## src/rtl/lcd_timing_driver.sv

```systemverilog
// RGB-LCD timing generator: HSYNC/VSYNC/DE, pixel request coordinates and
// DE-aligned RGB output for a pixel generator that registers its data one cycle.
module lcd_timing_driver #(
  parameter logic [10:0] H_SYNC  = 11'd41,
  parameter logic [10:0] H_BACK  = 11'd2,
  parameter logic [10:0] H_DISP  = 11'd480,
  parameter logic [10:0] H_FRONT = 11'd2,
  parameter logic [10:0] V_SYNC  = 11'd10,
  parameter logic [10:0] V_BACK  = 11'd2,
  parameter logic [10:0] V_DISP  = 11'd272,
  parameter logic [10:0] V_FRONT = 11'd2
) (
  input  logic        lcd_pclk,
  input  logic        rst_n,
  input  logic [23:0] pixel_data,
  output logic [10:0] pixel_xpos,
  output logic [10:0] pixel_ypos,
  output logic [10:0] h_disp,
  output logic [10:0] v_disp,
  output logic        lcd_hs,
  output logic        lcd_vs,
  output logic        lcd_de,
  output logic [23:0] lcd_rgb,
  output logic        lcd_bl,
  output logic        frame_start,
  output logic [7:0]  frame_cnt
);

  localparam logic [10:0] H_TOTAL = H_SYNC + H_BACK + H_DISP + H_FRONT;
  localparam logic [10:0] V_TOTAL = V_SYNC + V_BACK + V_DISP + V_FRONT;
  localparam logic [10:0] HA      = H_SYNC + H_BACK;
  localparam logic [10:0] VA      = V_SYNC + V_BACK;
  localparam logic [10:0] H_REQ   = HA - 11'd1;

  typedef enum logic {ST_RESET, ST_SCAN} state_t;

  state_t      state;
  logic [10:0] hc, vc;
  logic [10:0] hc_nxt, vc_nxt;
  logic        frame_wrap;
  logic        vact_nxt, de_nxt, req_nxt, origin_nxt;

  // Counters hold the position currently on the outputs; every output is
  // registered from the position about to be presented. Leaving reset
  // presents (0,0) rather than advancing.
  always_comb begin
    hc_nxt     = '0;
    vc_nxt     = '0;
    frame_wrap = 1'b0;
    if (state == ST_SCAN) begin
      if (hc == H_TOTAL - 11'd1) begin
        if (vc == V_TOTAL - 11'd1) begin
          frame_wrap = 1'b1;
        end else begin
          vc_nxt = vc + 11'd1;
        end
      end else begin
        hc_nxt = hc + 11'd1;
        vc_nxt = vc;
      end
    end
  end

  always_comb begin
    vact_nxt   = (vc_nxt >= VA) && (vc_nxt < VA + V_DISP);
    de_nxt     = vact_nxt && (hc_nxt >= HA) && (hc_nxt < HA + H_DISP);
    req_nxt    = vact_nxt && (hc_nxt >= H_REQ) && (hc_nxt < H_REQ + H_DISP);
    origin_nxt = (hc_nxt == '0) && (vc_nxt == '0);
  end

  always_ff @(posedge lcd_pclk) begin
    if (!rst_n) begin
      state       <= ST_RESET;
      hc          <= '0;
      vc          <= '0;
      frame_cnt   <= '0;
      lcd_hs      <= 1'b1;
      lcd_vs      <= 1'b1;
      lcd_de      <= 1'b0;
      pixel_xpos  <= '0;
      pixel_ypos  <= '0;
      frame_start <= 1'b0;
      lcd_bl      <= 1'b0;
    end else begin
      state       <= ST_SCAN;
      hc          <= hc_nxt;
      vc          <= vc_nxt;
      lcd_hs      <= !(hc_nxt < H_SYNC);
      lcd_vs      <= !(vc_nxt < V_SYNC);
      lcd_de      <= de_nxt;
      pixel_xpos  <= req_nxt ? hc_nxt - H_REQ : '0;
      pixel_ypos  <= vact_nxt ? vc_nxt - VA : '0;
      frame_start <= origin_nxt;
      lcd_bl      <= lcd_bl | origin_nxt;
      if (frame_wrap) begin
        frame_cnt <= frame_cnt + 8'd1;
      end
    end
  end

  // Generator data arrives registered one cycle after the request, i.e. on the DE cycle.
  assign lcd_rgb = lcd_de ? pixel_data : '0;
  assign h_disp  = H_DISP;
  assign v_disp  = V_DISP;

endmodule

```

## config.mk

```make
export PLATFORM = ihp-sg13g2
export DESIGN_NAME = lcd_timing_driver
export DESIGN_NICKNAME = d
export VERILOG_FILES = /design/src/rtl/lcd_timing_driver.sv
export SDC_FILE = /design/constraint.sdc
export NUM_CORES = 1
export LEC_CHECK = 0
export BUFFER_PORTS_ARGS = -buffer_cell sg13g2_buf_2
export CAP_MARGIN = 15
export CORE_UTILIZATION = 44
export DETAILED_ROUTE_END_ITERATION = 10
export PLACE_DENSITY = 0.77
export SLEW_MARGIN = 10
export SYNTH_ARGS = -nofsm -noshare
export SYNTH_HDL_FRONTEND = slang
export SYNTH_SLANG_ARGS = --single-unit
```

## constraint.sdc

```tcl
create_clock -name lcd_pclk -period 1.7 [get_ports lcd_pclk]
set_input_delay 0.34 -clock lcd_pclk [delete_from_list [all_inputs] [get_ports lcd_pclk]]
set_output_delay 0.34 -clock lcd_pclk [all_outputs]
set_load 0.01 [all_outputs]
```

# ---- Yosys cells after proc, flatten, opt, wreduce, memory -nomap -nowiden
# Index checks and enable logic that the tools add are counted.
dict set report op_classes {
  add_sub_neg 5
  n_lt_le_gt_ge 8
  eq_ne 2
  mux 10
  n_bitwise 1
  reduce_logical 12
}
# cell n
set op_table {}
lappend op_table {{11-bit 2-to-1 mux} 5}
lappend op_table {{24-bit 2-to-1 mux} 1}
lappend op_table {{11-bit by 1-bit adder with 11-bit output (second input constant)} 2}
lappend op_table {{11-bit by 6-bit greater-or-equal comparator with 1-bit output (second input constant)} 2}
lappend op_table {{11-bit logical NOT} 2}
lappend op_table {{11-bit by 10-bit less-than comparator with 1-bit output (second input constant)} 2}
lappend op_table {{11-bit by 10-bit equality test with 1-bit output (second input constant)} 1}
lappend op_table {{11-bit by 9-bit equality test with 1-bit output (second input constant)} 1}
lappend op_table {{11-bit by 4-bit greater-or-equal comparator with 1-bit output (second input constant)} 1}
lappend op_table {{11-bit by 4-bit less-than comparator with 1-bit output (second input constant)} 1}
lappend op_table {{11-bit by 6-bit less-than comparator with 1-bit output (second input constant)} 1}
lappend op_table {{11-bit by 9-bit less-than comparator with 1-bit output (second input constant)} 1}
lappend op_table {{11-bit by 4-bit subtractor with 11-bit output (second input constant)} 1}
lappend op_table {{11-bit by 6-bit subtractor with 11-bit output (second input constant)} 1}
lappend op_table {{8-bit by 1-bit adder with 8-bit output (second input constant)} 1}
lappend op_table {{1-bit logical AND} 6}
lappend op_table {{1-bit 2-to-1 mux} 4}
lappend op_table {{2-bit AND reduction} 2}
lappend op_table {{1-bit logical NOT} 2}
lappend op_table {{1-bit OR} 1}
dict set report word_totals {
  register_bits 58
  output_inout_bits 81
}

# ---- Logic depth before layout (Yosys ltp)
# Gate-level depths: netlist of run 1.
dict set report depth {
  word_depth 9
  depth_mapped 11
  mapped_depth_nobuf 7
}

# ---- Least setup slack after synthesis of run 1
# No wires, ideal clock.
dict set report synth_timing {
  path_kind {flip-flop to flip-flop}
  startpoint {register hc[9]}
  endpoint {register pixel_xpos[2]}
  setup_time_ns 0.119
  arrival_ns 1.545
  t_required_ns 1.581
  setup_slack_ns 0.036
  stages_incl_launch_ff 10
  path_buffers 2
  path_cell_list {dfrbpq_1 -> nor2b_2 -> nand4_1 -> nor4_1 -> xnor2_1 -> o21ai_1 -> a221oi_1 -> buf_4 -> buf_8 -> and3_1}
}
dict set report synth_between {
  elab_chain_len 8
  elab_cells_between_ends 15
}
# item line_no
set synth_rtl {}
lappend synth_rtl {{start: declaration} 38} ;# logic [10:0] hc, vc;
lappend synth_rtl {{start signal: assignment} 86} ;# hc <= hc_nxt;
lappend synth_rtl {{parallel branches: the longest is 8 deep, another holds 11-bit by 1-bit adder with 11-bit output} n/a}
lappend synth_rtl {{end signal: assignment} 91} ;# pixel_xpos <= req_nxt ? hc_nxt - H_REQ : '0;
lappend synth_rtl {{end: declaration} 16} ;# output logic [10:0] pixel_xpos,
# Several ways; the timed one is not identified.
# A chain may end at the register's enable or synchronous reset.

# ---- Worst setup path in the final report of run 1
dict set report layout_timing {
  startpoint {register hc[3]}
  endpoint {register pixel_ypos[0]}
}
dict set report layout_between {
  elab_chain_len 6
  elab_cells_between_ends 8
}
# item line_no
set layout_rtl {}
lappend layout_rtl {{11-bit by 10-bit equality test with 1-bit output (*)} 51} ;# if (hc == H_TOTAL - 11'd1) begin
lappend layout_rtl {{11-bit 2-to-1 mux (*)} 51}
lappend layout_rtl {{11-bit 2-to-1 mux (*)} 50} ;# if (state == ST_SCAN) begin
lappend layout_rtl {{11-bit by 4-bit greater-or-equal comparator with 1-bit output / 11-bit by 9-bit less-than comparator with 1-bit output (equally long branches)} 65} ;# vact_nxt = (vc_nxt >= VA) && (vc_nxt < VA + V_DISP);
lappend layout_rtl {{1-bit logical AND} 65}
lappend layout_rtl {{2-bit AND reduction (no source line)} n/a}
lappend layout_rtl {{end signal: assignment} 92} ;# pixel_ypos <= vact_nxt ? vc_nxt - VA : '0;
lappend layout_rtl {{end: declaration} 17} ;# output logic [10:0] pixel_ypos,
# Every way passes the cells marked *; elsewhere a longest branch is shown, timed or not.

==> flow_summary.toml, run 1 <==
[outcome]
status = "complete, but fails checks"
failed_checks = "fanout limit"

[logic_synthesis]
portion_of_synthesized_cell_area_occupied_by_the_leading_cell_type = 0.461
yosys-top-cells-count = "sg13g2_dfrbpq_1 (58), sg13g2_and2_1 (43), sg13g2_buf_1 (35), sg13g2_nor2_1 (31), sg13g2_nand2_1 (23)"
synth.top_cells.by_area = "sg13g2_dfrbpq_1 (46%), sg13g2_and2_1 (6.3%), sg13g2_xnor2_1 (4.5%)"
ys.warnings.count = 1
ys_seq_area_frac = 0.461
ys_seq_elements = 58
synth_flop_cell = "sg13g2_dfrbpq_1"
cell_with_the_most_instances_after_synthesis = "sg13g2_dfrbpq_1"
number_of_cells_produced_by_synthesis = 385
ys_types = 34
average_footprint_of_a_synthesized_cell_um2 = 16.0
post_synth_instance_area_mm2 = 0.00616
synth_largest_area_cell = "sg13g2_dfrbpq_1"

[timing]
layout_setup_ws_ns = 0.0746
final_hold_viol_count = 0
finalWorstPathRequiredPeriod_ns = 1.63
maxSlewHeadroom = 0.908
final_min_period_over_clock_period = 0.956
final.setup.tns_ns = 0
fmax_ghz = 0.615
report.final.slew_viol_count = 0
timing.clock.skew_ns = 0.00345
final.hold.worst_slack_ns = 0.161
max_slew.worst_pin.slew_ns = 0.231
finalSetupViolations = 0
pins_over_their_fanout_limit = 1
unrepaired_setup_endpoints_after_global_routing = "true"

[final_layout]
finish.instance_area_mm2 = 0.00819
finalNonFillerCells = 610
n_antenna_cell = 0
num-fill-cells = 684
drive_above_1_share = 0.208
nNetsFinal = 632
final_util = 0.612
areaGrowthSynthToFinish_pct = 32.9

[power]
leakage_power_summed_over_all_cells_nw = 373
powerDensity_mw_per_mm2 = 376
p_total_mw = 3.08
irDropWorstVdd_mv = 8.68

[place]
detailedPlace.worstSlack_ns = -0.0298
hpwl_mm = 10.1
dp.cells = 568
placed_area_mm2 = 0.00756
finalWeightedCongestion = 0.570
buffer_ports.inserted = 84

[floorplanning]
dieArea_mm2 = 0.0235
io-pin-count = 107
effective_utilization_at_floorplan = 0.460
floorplan.rows = 30
num_tap_cells = 0
core_region_area_mm2 = 0.0134
die_width_um = 153
die_h_um = 153

[hold_path]
hold-path-cell-count = 1
holdCritPathClass = "in2reg"

[setup_path]
cp.buffers_inverters = 4
critPathMostFrequentCell = "sg13g2_buf_2"
slowest_stage = "sg13g2_dfrbpq_1"
worstPathRequired_ns = 1.91
worstPathArrival_ns = 1.84
worstSetupPathType = "reg2reg"
worstSetupEndpointType = "register"
cp_cell_sequence = "and2_1, nand4_1, buf_4, buf_2, nor4_2, mux2_1, nand3_1, a221oi_1, buf_2, buf_1, and3_1"
path_delay_family = "simple AND/OR/NAND/NOR gates"
path_depth = 11
critPathMaxStageDelay_ns = 0.18
crit_path_max_fanout = 6
ff2ff_path_depth = 11
startpoint_type_of_the_worst_setup_path = "register"

[clock_tree]
cts_tree = "done"
htreeDepth = 4
clock_network_latency_to_the_later_pin_of_the_worst_skew_pair_ns = 0.33
clk_pin_slew_ns = 0.03
cts.sink_count = 58
clock_path_buffers = 2
tritoncts.num_buffers = 17
cts.root.buffer_cell = "sg13g2_buf_4"

[global_route]
grt.overflow.total = 0
grt_antenna_before_repair = 0
grt_pass1_vias = 3116
grt_start_max_net_pins = 17
grt_first_pass_wirelength_mm = 20.1
groute.usage.overall = 0.0752

[routing]
wirelength_metal2_mm = 6.71
route.antenna.remaining_nets = 0
vias_post_dr = 3153
metal4_length_um = 459
avgViaCountPerCell = 5.17
detailroute.wirelength.metal3_mm = 5.66
drt-pass1-iter-count = 4
detail_route.wirelength_mm = 12.8
initialDrtViolationCount = 215
route.detailed.drc = 0
drt-wirelength-per-cell_um = 21.1

[flow_run]
max_cap_viol_count = 0
==> cells in the final DEF (no fill, tap or decap), types with 2 or more instances in the layout <==
cell type | Yosys | final
sg13g2_a221oi_1 | 4 | 4
sg13g2_and4_1 | 6 | 6
sg13g2_mux2_1 | 5 | 4
sg13g2_tielo | 1 | 20
sg13g2_o21ai_1 | 21 | 21
sg13g2_dfrbpq_2 | 0 | 2
sg13g2_nor3_2 | 2 | 2
sg13g2_buf_2 | 0 | 87
sg13g2_nand3_1 | 16 | 16
sg13g2_nand2b_1 | 7 | 6
sg13g2_mux2_2 | 1 | 2
sg13g2_buf_1 | 35 | 71
sg13g2_buf_4 | 2 | 2
sg13g2_and3_1 | 15 | 14
sg13g2_and2_1 | 43 | 43
sg13g2_nor3_1 | 14 | 14
sg13g2_nor2_1 | 31 | 28
sg13g2_nor2b_2 | 2 | 2
sg13g2_a21oi_1 | 9 | 9
sg13g2_nand4_1 | 8 | 8
sg13g2_nor2b_1 | 10 | 10
sg13g2_nor4_2 | 3 | 7
sg13g2_xnor2_1 | 19 | 19
sg13g2_nor2_2 | 1 | 4
sg13g2_buf_8 | 1 | 17
sg13g2_nand2_1 | 23 | 23
sg13g2_inv_1 | 10 | 16
sg13g2_xor2_1 | 13 | 13
sg13g2_or3_1 | 4 | 4
sg13g2_tiehi | 1 | 64
sg13g2_nor4_1 | 7 | 3
sg13g2_dfrbpq_1 | 58 | 56
sg13g2_a21o_1 | 3 | 3
sg13g2_or2_1 | 7 | 7
==> sequential cells by signal (all words and copies together), names as in the netlist <==
register	cells
state	1
lcd_vs	1
frame_start	1
pixel_ypos	11
pixel_xpos	11
frame_cnt	8
lcd_hs	1
hc	11
vc	11
lcd_de	1
lcd_bl	1
==> logic make-up after synthesis <==
kind of cell,count (synthesis),share of synthesized area
muxes,6,0.0180
xor gates and xnor gates,32,0.0754
DFF,58,0.461
other,2,0.00236
and+or+nand+nor,200,0.310
buffers and inverters,50,0.0733
AOI/OAI and AO/OA,37,0.0598
==> what timing repair did <==
action                                  CTS  global route
pin swaps                                 2            17
setup buffers                             4            15
endpoints found under the setup margin    9            25
gates resized for setup                   3            12
hold buffers                              0             0
endpoints found under the hold margin     0             0
==> cell type report <==
class | count | area, um2 | share of cell area
sequential | 58 | 2840 | 0.347
inverter | 10 | 54.4 | 0.00664
timing repair buffer | 160 | 1340 | 0.164
tie | 84 | 610 | 0.0744
multi-input combinational | 275 | 2920 | 0.356
clock buffer | 17 | 392 | 0.0478
clock inverter | 6 | 32.7 | 0.00399
==> metal layers <==
layer	share of wire	up-vias	track usage
Metal5	0.0016	-	0
Metal4	0.036	2	0.00174
Metal3	0.44	69	0.111
Metal2	0.52	1398	0.199
Metal1	-	1684	-
==> worst register-to-register path: cells and delay by family (launching register included) <==
| family | cells | stage delay [ns] |
|---|---|---|
| mux | 1 | 0.14 |
| buf+inv | 4 | 0.48 |
| simple gates | 5 | 0.59 |
| compound gates | 1 | 0.12 |
| flops | 1 | 0.18 |
==> final timing paths <==
check | from | endpoint | slack [ns]
worst max register to register | hc[3]$_SDFF_PN0_ | pixel_ypos[0]$_SDFF_PN0_ | 0.07
worst min-delay path | rst_n | state$_DFF_P_ | 0.16
worst min register to register | lcd_bl$_SDFF_PN0_ | lcd_bl$_SDFF_PN0_ | 0.31
worst max-delay path | hc[3]$_SDFF_PN0_ | pixel_ypos[0]$_SDFF_PN0_ | 0.07
==> where the power goes <==
group / internal, mW / total [mW] / switching (mW)
clock network: 0.718 / 1.12 / 0.406
registers: 1.85 / 1.86 / 0.00413
logic: 0.0356 / 0.102 / 0.0662
Power figures use the tool's default switching activity.
==> inputs of run 2 (changes only) <==
==> config.mk (replaced) <==
export PLATFORM = ihp-sg13g2
export DESIGN_NAME = lcd_timing_driver
export DESIGN_NICKNAME = d
export VERILOG_FILES = /design/src/rtl/lcd_timing_driver.sv
export SDC_FILE = /design/constraint.sdc
export NUM_CORES = 1
export LEC_CHECK = 0
export BUFFER_PORTS_ARGS = -buffer_cell sg13g2_buf_4
export CAP_MARGIN = 15
export CORE_UTILIZATION = 40
export DETAILED_ROUTE_END_ITERATION = 10
export PLACE_DENSITY = 0.71
export SLEW_MARGIN = 20
export SYNTH_ARGS = -nofsm -noshare
export SYNTH_HDL_FRONTEND = slang
export SYNTH_SLANG_ARGS = --single-unit
==> flow_summary.toml, run 2 (synthesis results as in run 1) <==
[outcome]
status = "complete, but fails checks"
failed_checks = "fanout limit"

[clock_tree]
tritoncts.num_buffers = 17
cts.root.buffer_cell = "sg13g2_buf_4"
cts_tree = "done"
clk_pin_slew_ns = 0.03
htreeDepth = 4
clock_path_buffers = 2
clock_network_latency_to_the_later_pin_of_the_worst_skew_pair_ns = 0.33
cts.sink_count = 58
cts.hold.buffers_added = 0

[hold_path]
holdCritPathClass = "in2reg"

[setup_path]
worstSetupEndpointType = "register"
worstPathRequired_ns = 1.90
crit_path_max_fanout = 8
startpoint_type_of_the_worst_setup_path = "register"
worstPathArrival_ns = 1.83
worstSetupPathType = "reg2reg"

[routing]
metal4_length_um = 537
vias_post_dr = 3129
avgViaCountPerCell = 5.17
initialDrtViolationCount = 193
route.detailed.drc = 0
route.antenna.remaining_nets = 0
detailroute.wirelength.metal3_mm = 5.83
detail_route.wirelength_mm = 12.9
wirelength_metal2_mm = 6.51
drt-wirelength-per-cell_um = 21.3
drt-pass1-iter-count = 4

[global_route]
grt_start_max_net_pins = 17
grt_antenna_before_repair = 0
grt_first_pass_wirelength_mm = 20.4
groute.usage.overall = 0.0701
grt.overflow.total = 0
grt_pass1_vias = 3137

[final_layout]
num-fill-cells = 825
areaGrowthSynthToFinish_pct = 39.7
commonest_cells_after_routing_fill_and_taps_aside = "sg13g2_buf_4 (86), sg13g2_tiehi (64), sg13g2_buf_1 (62)"
finish.instance_area_mm2 = 0.00861
layout_commonest_cell = "sg13g2_buf_4"
final_util = 0.575
nNetsFinal = 627
n_antenna_cell = 0
finalNonFillerCells = 605
drive_above_1_share = 0.215

[floorplanning]
floorplan.rows = 32
die_width_um = 159
core_region_area_mm2 = 0.0150
die_h_um = 159
num_tap_cells = 0
dieArea_mm2 = 0.0253
io-pin-count = 107
effective_utilization_at_floorplan = 0.411

[timing]
maxSlewHeadroom = 0.897
layout_setup_ws_ns = 0.0717
final_min_period_over_clock_period = 0.958
fmax_ghz = 0.614
report.final.slew_viol_count = 0
pins_over_their_fanout_limit = 1
max_slew.worst_pin.slew_ns = 0.258
final_hold_viol_count = 0
timing.clock.skew_ns = 0.00492
finalSetupViolations = 0
unrepaired_setup_endpoints_after_global_routing = "true"
finalWorstPathRequiredPeriod_ns = 1.63

[place]
hpwl_mm = 10.4
buffer_ports.inserted = 84
dp.cells = 573
finalWeightedCongestion = 0.619
placed_area_mm2 = 0.00806
detailedPlace.worstSlack_ns = -0.0214

[flow_run]
max_cap_viol_count = 0

[power]
powerDensity_mw_per_mm2 = 360
irDropWorstVdd_mv = 10.6
leakage_power_summed_over_all_cells_nw = 451
## run 2: cell count changes in the layout (fill, tap and decap cells not counted), moves of 2 or more
cell	previous run	this run
sg13g2_buf_1	71	62
sg13g2_buf_4	2	86
sg13g2_buf_2	87	7
sg13g2_nor4_2	7	5
sg13g2_nor4_1	3	5
## run 2: layout make-up
class	count	area [um2]	share of cell area
multi-input cells	275	2900	0.337
clock inverters	6	32.7	0.00379
tie cells	84	610	0.0708
repair buffers	155	1770	0.206
clock buffers	17	392	0.0455
flip-flops and latches	58	2840	0.330
inverters	10	54.4	0.00632
## run 2: where the power goes
| part | internal (mW) | switching [mW] |
|---|---|---|
| logic | 0.0546 | 0.0669 |
| registers | 1.85 | 0.00436 |
| clock network | 0.717 | 0.402 |
## run 2: repair_timing
action / 4_1_cts / 5_1_grt
hold endpoints to repair: 0 / 0
setup buffers: 1 / 9
cloned: 0 / 0
resized for setup: 1 / 13
setup endpoints to repair: 9 / 24
pin swaps: 1 / 15
## run 2: final timing paths
check / start / slack [ns] / depth (start not counted) / endpoint
worst min-delay path: rst_n / 0.15 / 1 / state$_DFF_P_
worst max register to register: hc[7]$_SDFF_PN0_ / 0.07 / 9 / pixel_xpos[2]$_SDFF_PN0_
worst min register to register: lcd_bl$_SDFF_PN0_ / 0.32 / 1 / lcd_bl$_SDFF_PN0_
worst max-delay path: hc[7]$_SDFF_PN0_ / 0.07 / 9 / pixel_xpos[2]$_SDFF_PN0_
## run 2: layer usage
| layer | vias to the layer above | GRT usage | share of wire |
|---|---|---|---|
| Metal5 | - | 0 | 0 |
| Metal4 | 0 | 0 | 0.042 |
| Metal3 | 86 | 0.110 | 0.45 |
| Metal2 | 1361 | 0.178 | 0.51 |
| Metal1 | 1682 | - | - |
## run 2: worst max-delay path: stages (launching register included)
cell	delay, ns
sg13g2_dfrbpq_2	0.18
sg13g2_nor3_2	0.15
sg13g2_nand3_1	0.20
sg13g2_buf_2	0.14
sg13g2_nor3_2	0.11
sg13g2_mux2_2	0.21
sg13g2_a221oi_1	0.17
sg13g2_buf_2	0.16
sg13g2_buf_8	0.09
sg13g2_and3_1	0.10
## run 2: per-stage QoR
step                      TNS (ns)  power [mW]  hold slack, ns
final                            0        3.10           0.145
after detailed placement    -0.103        1.99           0.318
after global placement           0        1.99           0.302
after floorplan                  0        1.95           0.306
after global routing        -0.353        3.21           0.122
after CTS                        0        3.13           0.127
==> inputs of run 3 (changes only) <==
--- a/config.mk
+++ b/config.mk
@@ -5,11 +5,12 @@
 export SDC_FILE = /design/constraint.sdc
 export NUM_CORES = 1
 export LEC_CHECK = 0
+export ABC_AREA = 1
 export BUFFER_PORTS_ARGS = -buffer_cell sg13g2_buf_4
 export CAP_MARGIN = 15
 export CORE_UTILIZATION = 40
 export DETAILED_ROUTE_END_ITERATION = 10
-export PLACE_DENSITY = 0.71
+export PLACE_DENSITY = 0.73
 export SLEW_MARGIN = 20
 export SYNTH_ARGS = -nofsm -noshare
 export SYNTH_HDL_FRONTEND = slang
==> flow_summary.toml, run 3 <==
[logic_synthesis]
ys_types = 26
synth.top_cells.by_area = "sg13g2_dfrbpq_1 (50%), sg13g2_nand2_1 (8.9%), sg13g2_nor2_1 (8.2%)"
ys.warnings.count = 1
ys_seq_elements = 58
synth_flop_cell = "sg13g2_dfrbpq_1"
number_of_cells_produced_by_synthesis = 405
post_synth_instance_area_mm2 = 0.00563
ys_seq_area_frac = 0.504
portion_of_synthesized_cell_area_occupied_by_the_leading_cell_type = 0.504
average_footprint_of_a_synthesized_cell_um2 = 13.9
synth_largest_area_cell = "sg13g2_dfrbpq_1"
cell_with_the_most_instances_after_synthesis = "sg13g2_nand2_1"
yosys-top-cells-count = "sg13g2_nand2_1 (69), sg13g2_inv_1 (65), sg13g2_nor2_1 (64), sg13g2_dfrbpq_1 (58), sg13g2_buf_1 (27)"

[timing]
max_slew.worst_pin.slew_ns = 0.387
layout_setup_ws_ns = -0.111
maxSlewHeadroom = 0.846
fmax_ghz = 0.552
final_hold_viol_count = 0
finalWorstPathRequiredPeriod_ns = 1.81
unrepaired_setup_endpoints_after_global_routing = "true"
report.final.slew_viol_count = 0
final_min_period_over_clock_period = 1.07
timing.clock.skew_ns = 0.0111
finalSetupViolations = 19
final.hold.worst_slack_ns = 0.124
pins_over_their_fanout_limit = 1

[global_route]
grtUsagemetal3 = 0.123
grt_pass1_vias = 3138
global_route.usage.metal4 = 0.00194
grt_start_max_net_pins = 17
grt.overflow.total = 0
grt_antenna_before_repair = 0
grt_first_pass_wirelength_mm = 19.8
groute.usage.overall = 0.0748
grt_most_used_layer = "Metal2"
global_route_track_usage_on_metal2 = 0.182

[routing]
avgViaCountPerCell = 4.63
route.antenna.remaining_nets = 0
vias_post_dr = 3273
initialDrtViolationCount = 205
detail_route.wirelength_mm = 13.3
drt-pass1-iter-count = 4
route.detailed.drc = 0
drt-wirelength-per-cell_um = 18.8

[final_layout]
areaGrowthSynthToFinish_pct = 58.4
finalNonFillerCells = 707
commonest_cells_after_routing_fill_and_taps_aside = "sg13g2_buf_1 (127), sg13g2_buf_4 (87), sg13g2_inv_1 (67)"
register_area_mm2 = 0.00285
drive_above_1_share = 0.270
layout_commonest_cell = "sg13g2_buf_1"
nNetsFinal = 729
final_util = 0.645
multiInputGateArea_mm2 = 0.00236
num-fill-cells = 701
n_antenna_cell = 0

[outcome]
failed_checks = "fanout limit, setup timing"
status = "complete, but fails checks"

[setup_path]
slowest_stage = "sg13g2_dfrbpq_1"
worstSetupEndpointType = "register"
worst_flop_to_flop_path_startpoint = "hc[2]$_SDFF_PN0_"
ff2ff_path_depth = 17
critPathMostFrequentCell = "sg13g2_nand2_2"
r2r-end = "pixel_ypos[6]$_SDFF_PN0_"
worstPathRequired_ns = 1.91
worstPathArrival_ns = 2.02
cp.buffers_inverters = 6
critPathMaxStageDelay_ns = 0.19
startpoint_type_of_the_worst_setup_path = "register"
worstSetupPathType = "reg2reg"
path_delay_family = "simple AND/OR/NAND/NOR gates"
r2r_setup_slack_ns = -0.11
cp_cell_sequence = "nand2_2, inv_2, nand2_2, nor2_2, nand4_1, buf_1, nor3_2, nand3_1, buf_1, nand3_1, inv_1, nand2_2, nor2b_2, buf_1, nand2_2, buf_8, a21oi_2"
crit_path_max_fanout = 4

[clock_tree]
cts.root.buffer_cell = "sg13g2_buf_4"
cts.sink_count = 58
clock_path_buffers = 2
clk_pin_slew_ns = 0.03
cts_tree = "done"
htreeDepth = 4
cts.hold.buffers_added = 0
clock_network_latency_to_the_later_pin_of_the_worst_skew_pair_ns = 0.34
tritoncts.num_buffers = 17

[hold_path]
holdCritPathClass = "in2reg"
hold-path-cell-count = 1
holdPathEnd = "state$_DFF_P_"
min-delay-start = "rst_n"

[floorplanning]
core_region_area_mm2 = 0.0138
dieArea_mm2 = 0.0236
floorplan.rows = 31
effective_utilization_at_floorplan = 0.407
die_h_um = 154
io-pin-count = 107
die_width_um = 154
num_tap_cells = 0

[place]
finalWeightedCongestion = 0.537
buffer_ports.inserted = 84
dp.cells = 631
hpwl_mm = 10.2

[power]
irDropWorstVdd_mv = 4.77
powerDensity_mw_per_mm2 = 349
leakage_power_summed_over_all_cells_nw = 371

[flow_run]
max_cap_viol_count = 0
-- run 3: changes by cell type in the layout (fill, tap and decap cells not counted), moves of 6 or more --
| cell | delta |
|---|---|
| sg13g2_nand2_1 | +32 |
| sg13g2_xor2_1 | -11 |
| sg13g2_buf_1 | +65 |
| sg13g2_and3_1 | -14 |
| sg13g2_and2_1 | -38 |
| sg13g2_o21ai_1 | -16 |
| sg13g2_nor2_1 | +26 |
| sg13g2_xnor2_1 | -13 |
| sg13g2_inv_1 | +51 |
| sg13g2_nor2b_2 | +13 |
| sg13g2_and4_1 | -6 |
| sg13g2_or2_1 | -7 |
| sg13g2_nand2_2 | +19 |
| sg13g2_nor2_2 | +11 |
-- run 3: power breakdown --
group          switching (mW)  internal, mW
combinational          0.0704        0.0595
clock                   0.407         0.719
sequential            0.00465          1.86
-- run 3: metal layers --
layer | vias to the layer above | routed length, um
Metal5 | - | 0
Metal4 | 0 | 561
Metal3 | 111 | 6120
Metal2 | 1375 | 6620
Metal1 | 1787 | -
-- run 3: cell type report --
class	instances	area share
flip-flops and latches	58	0.319
multi-input cells	250	0.264
repair buffers	226	0.260
tie cells	84	0.0683
clock buffers	17	0.0439
inverters	66	0.0413
clock inverters	6	0.00366
-- run 3: kinds of logic (layout without fill, tap and decap cells) --
kind of cell / count (synthesis) / in the layout / share of synthesized area
XOR/XNOR: 8 / 8 / 0.0206
flip-flops: 58 / 58 / 0.504
AO/OA/AOI/OAI: 16 / 16 / 0.0274
other: 2 / 84 / 0.00258
AND/OR/NAND/NOR: 226 / 226 / 0.341
buffers and inverters: 95 / 315 / 0.104
-- run 3: through the flow --
| stage | cell area, um2 | setup WS, ns | setup TNS (ns) | power (mW) |
|---|---|---|---|---|
| 6_report | 8920 | -0.111 | -1.69 | 3.12 |
| 5_1_grt | 8920 | -0.261 | -5.27 | 3.22 |
| 4_1_cts | 8540 | -0.00134 | -0.00148 | 3.13 |
| 3_5_place_dp | 7890 | -0.0694 | -0.791 | 1.99 |
| 3_3_place_gp | 7890 | 0.000475 | 0 | 1.99 |
| 2_1_floorplan | 6230 | 0.163 | 0 | 1.94 |
-- run 3: worst max-delay path by stage --
stage	start	endpoint	slack (ns)	depth (start not counted)
4_1_cts	hc[1]$_SDFF_PN0_	pixel_xpos[3]$_SDFF_PN0_	-0.001	17
5_1_grt	hc[3]$_SDFF_PN0_	pixel_xpos[3]$_SDFF_PN0_	-0.26	16
6_report	hc[2]$_SDFF_PN0_	pixel_ypos[6]$_SDFF_PN0_	-0.11	17
3_5_place_dp	hc[0]$_SDFF_PN0_	pixel_xpos[6]$_SDFF_PN0_	-0.07	17
3_3_place_gp	hc[0]$_SDFF_PN0_	pixel_xpos[7]$_SDFF_PN0_	0.0005	17
2_1_floorplan	hc[2]$_SDFF_PN0_	pixel_xpos[0]$_SDFF_PN0_	0.16	15
-- run 3: what timing repair did --
action,4_1_cts,5_1_grt
setup buffers,26,33
setup endpoints to repair,15,27
endpoints found under the hold margin,0,0
pin swaps,6,26
resized for setup,8,49
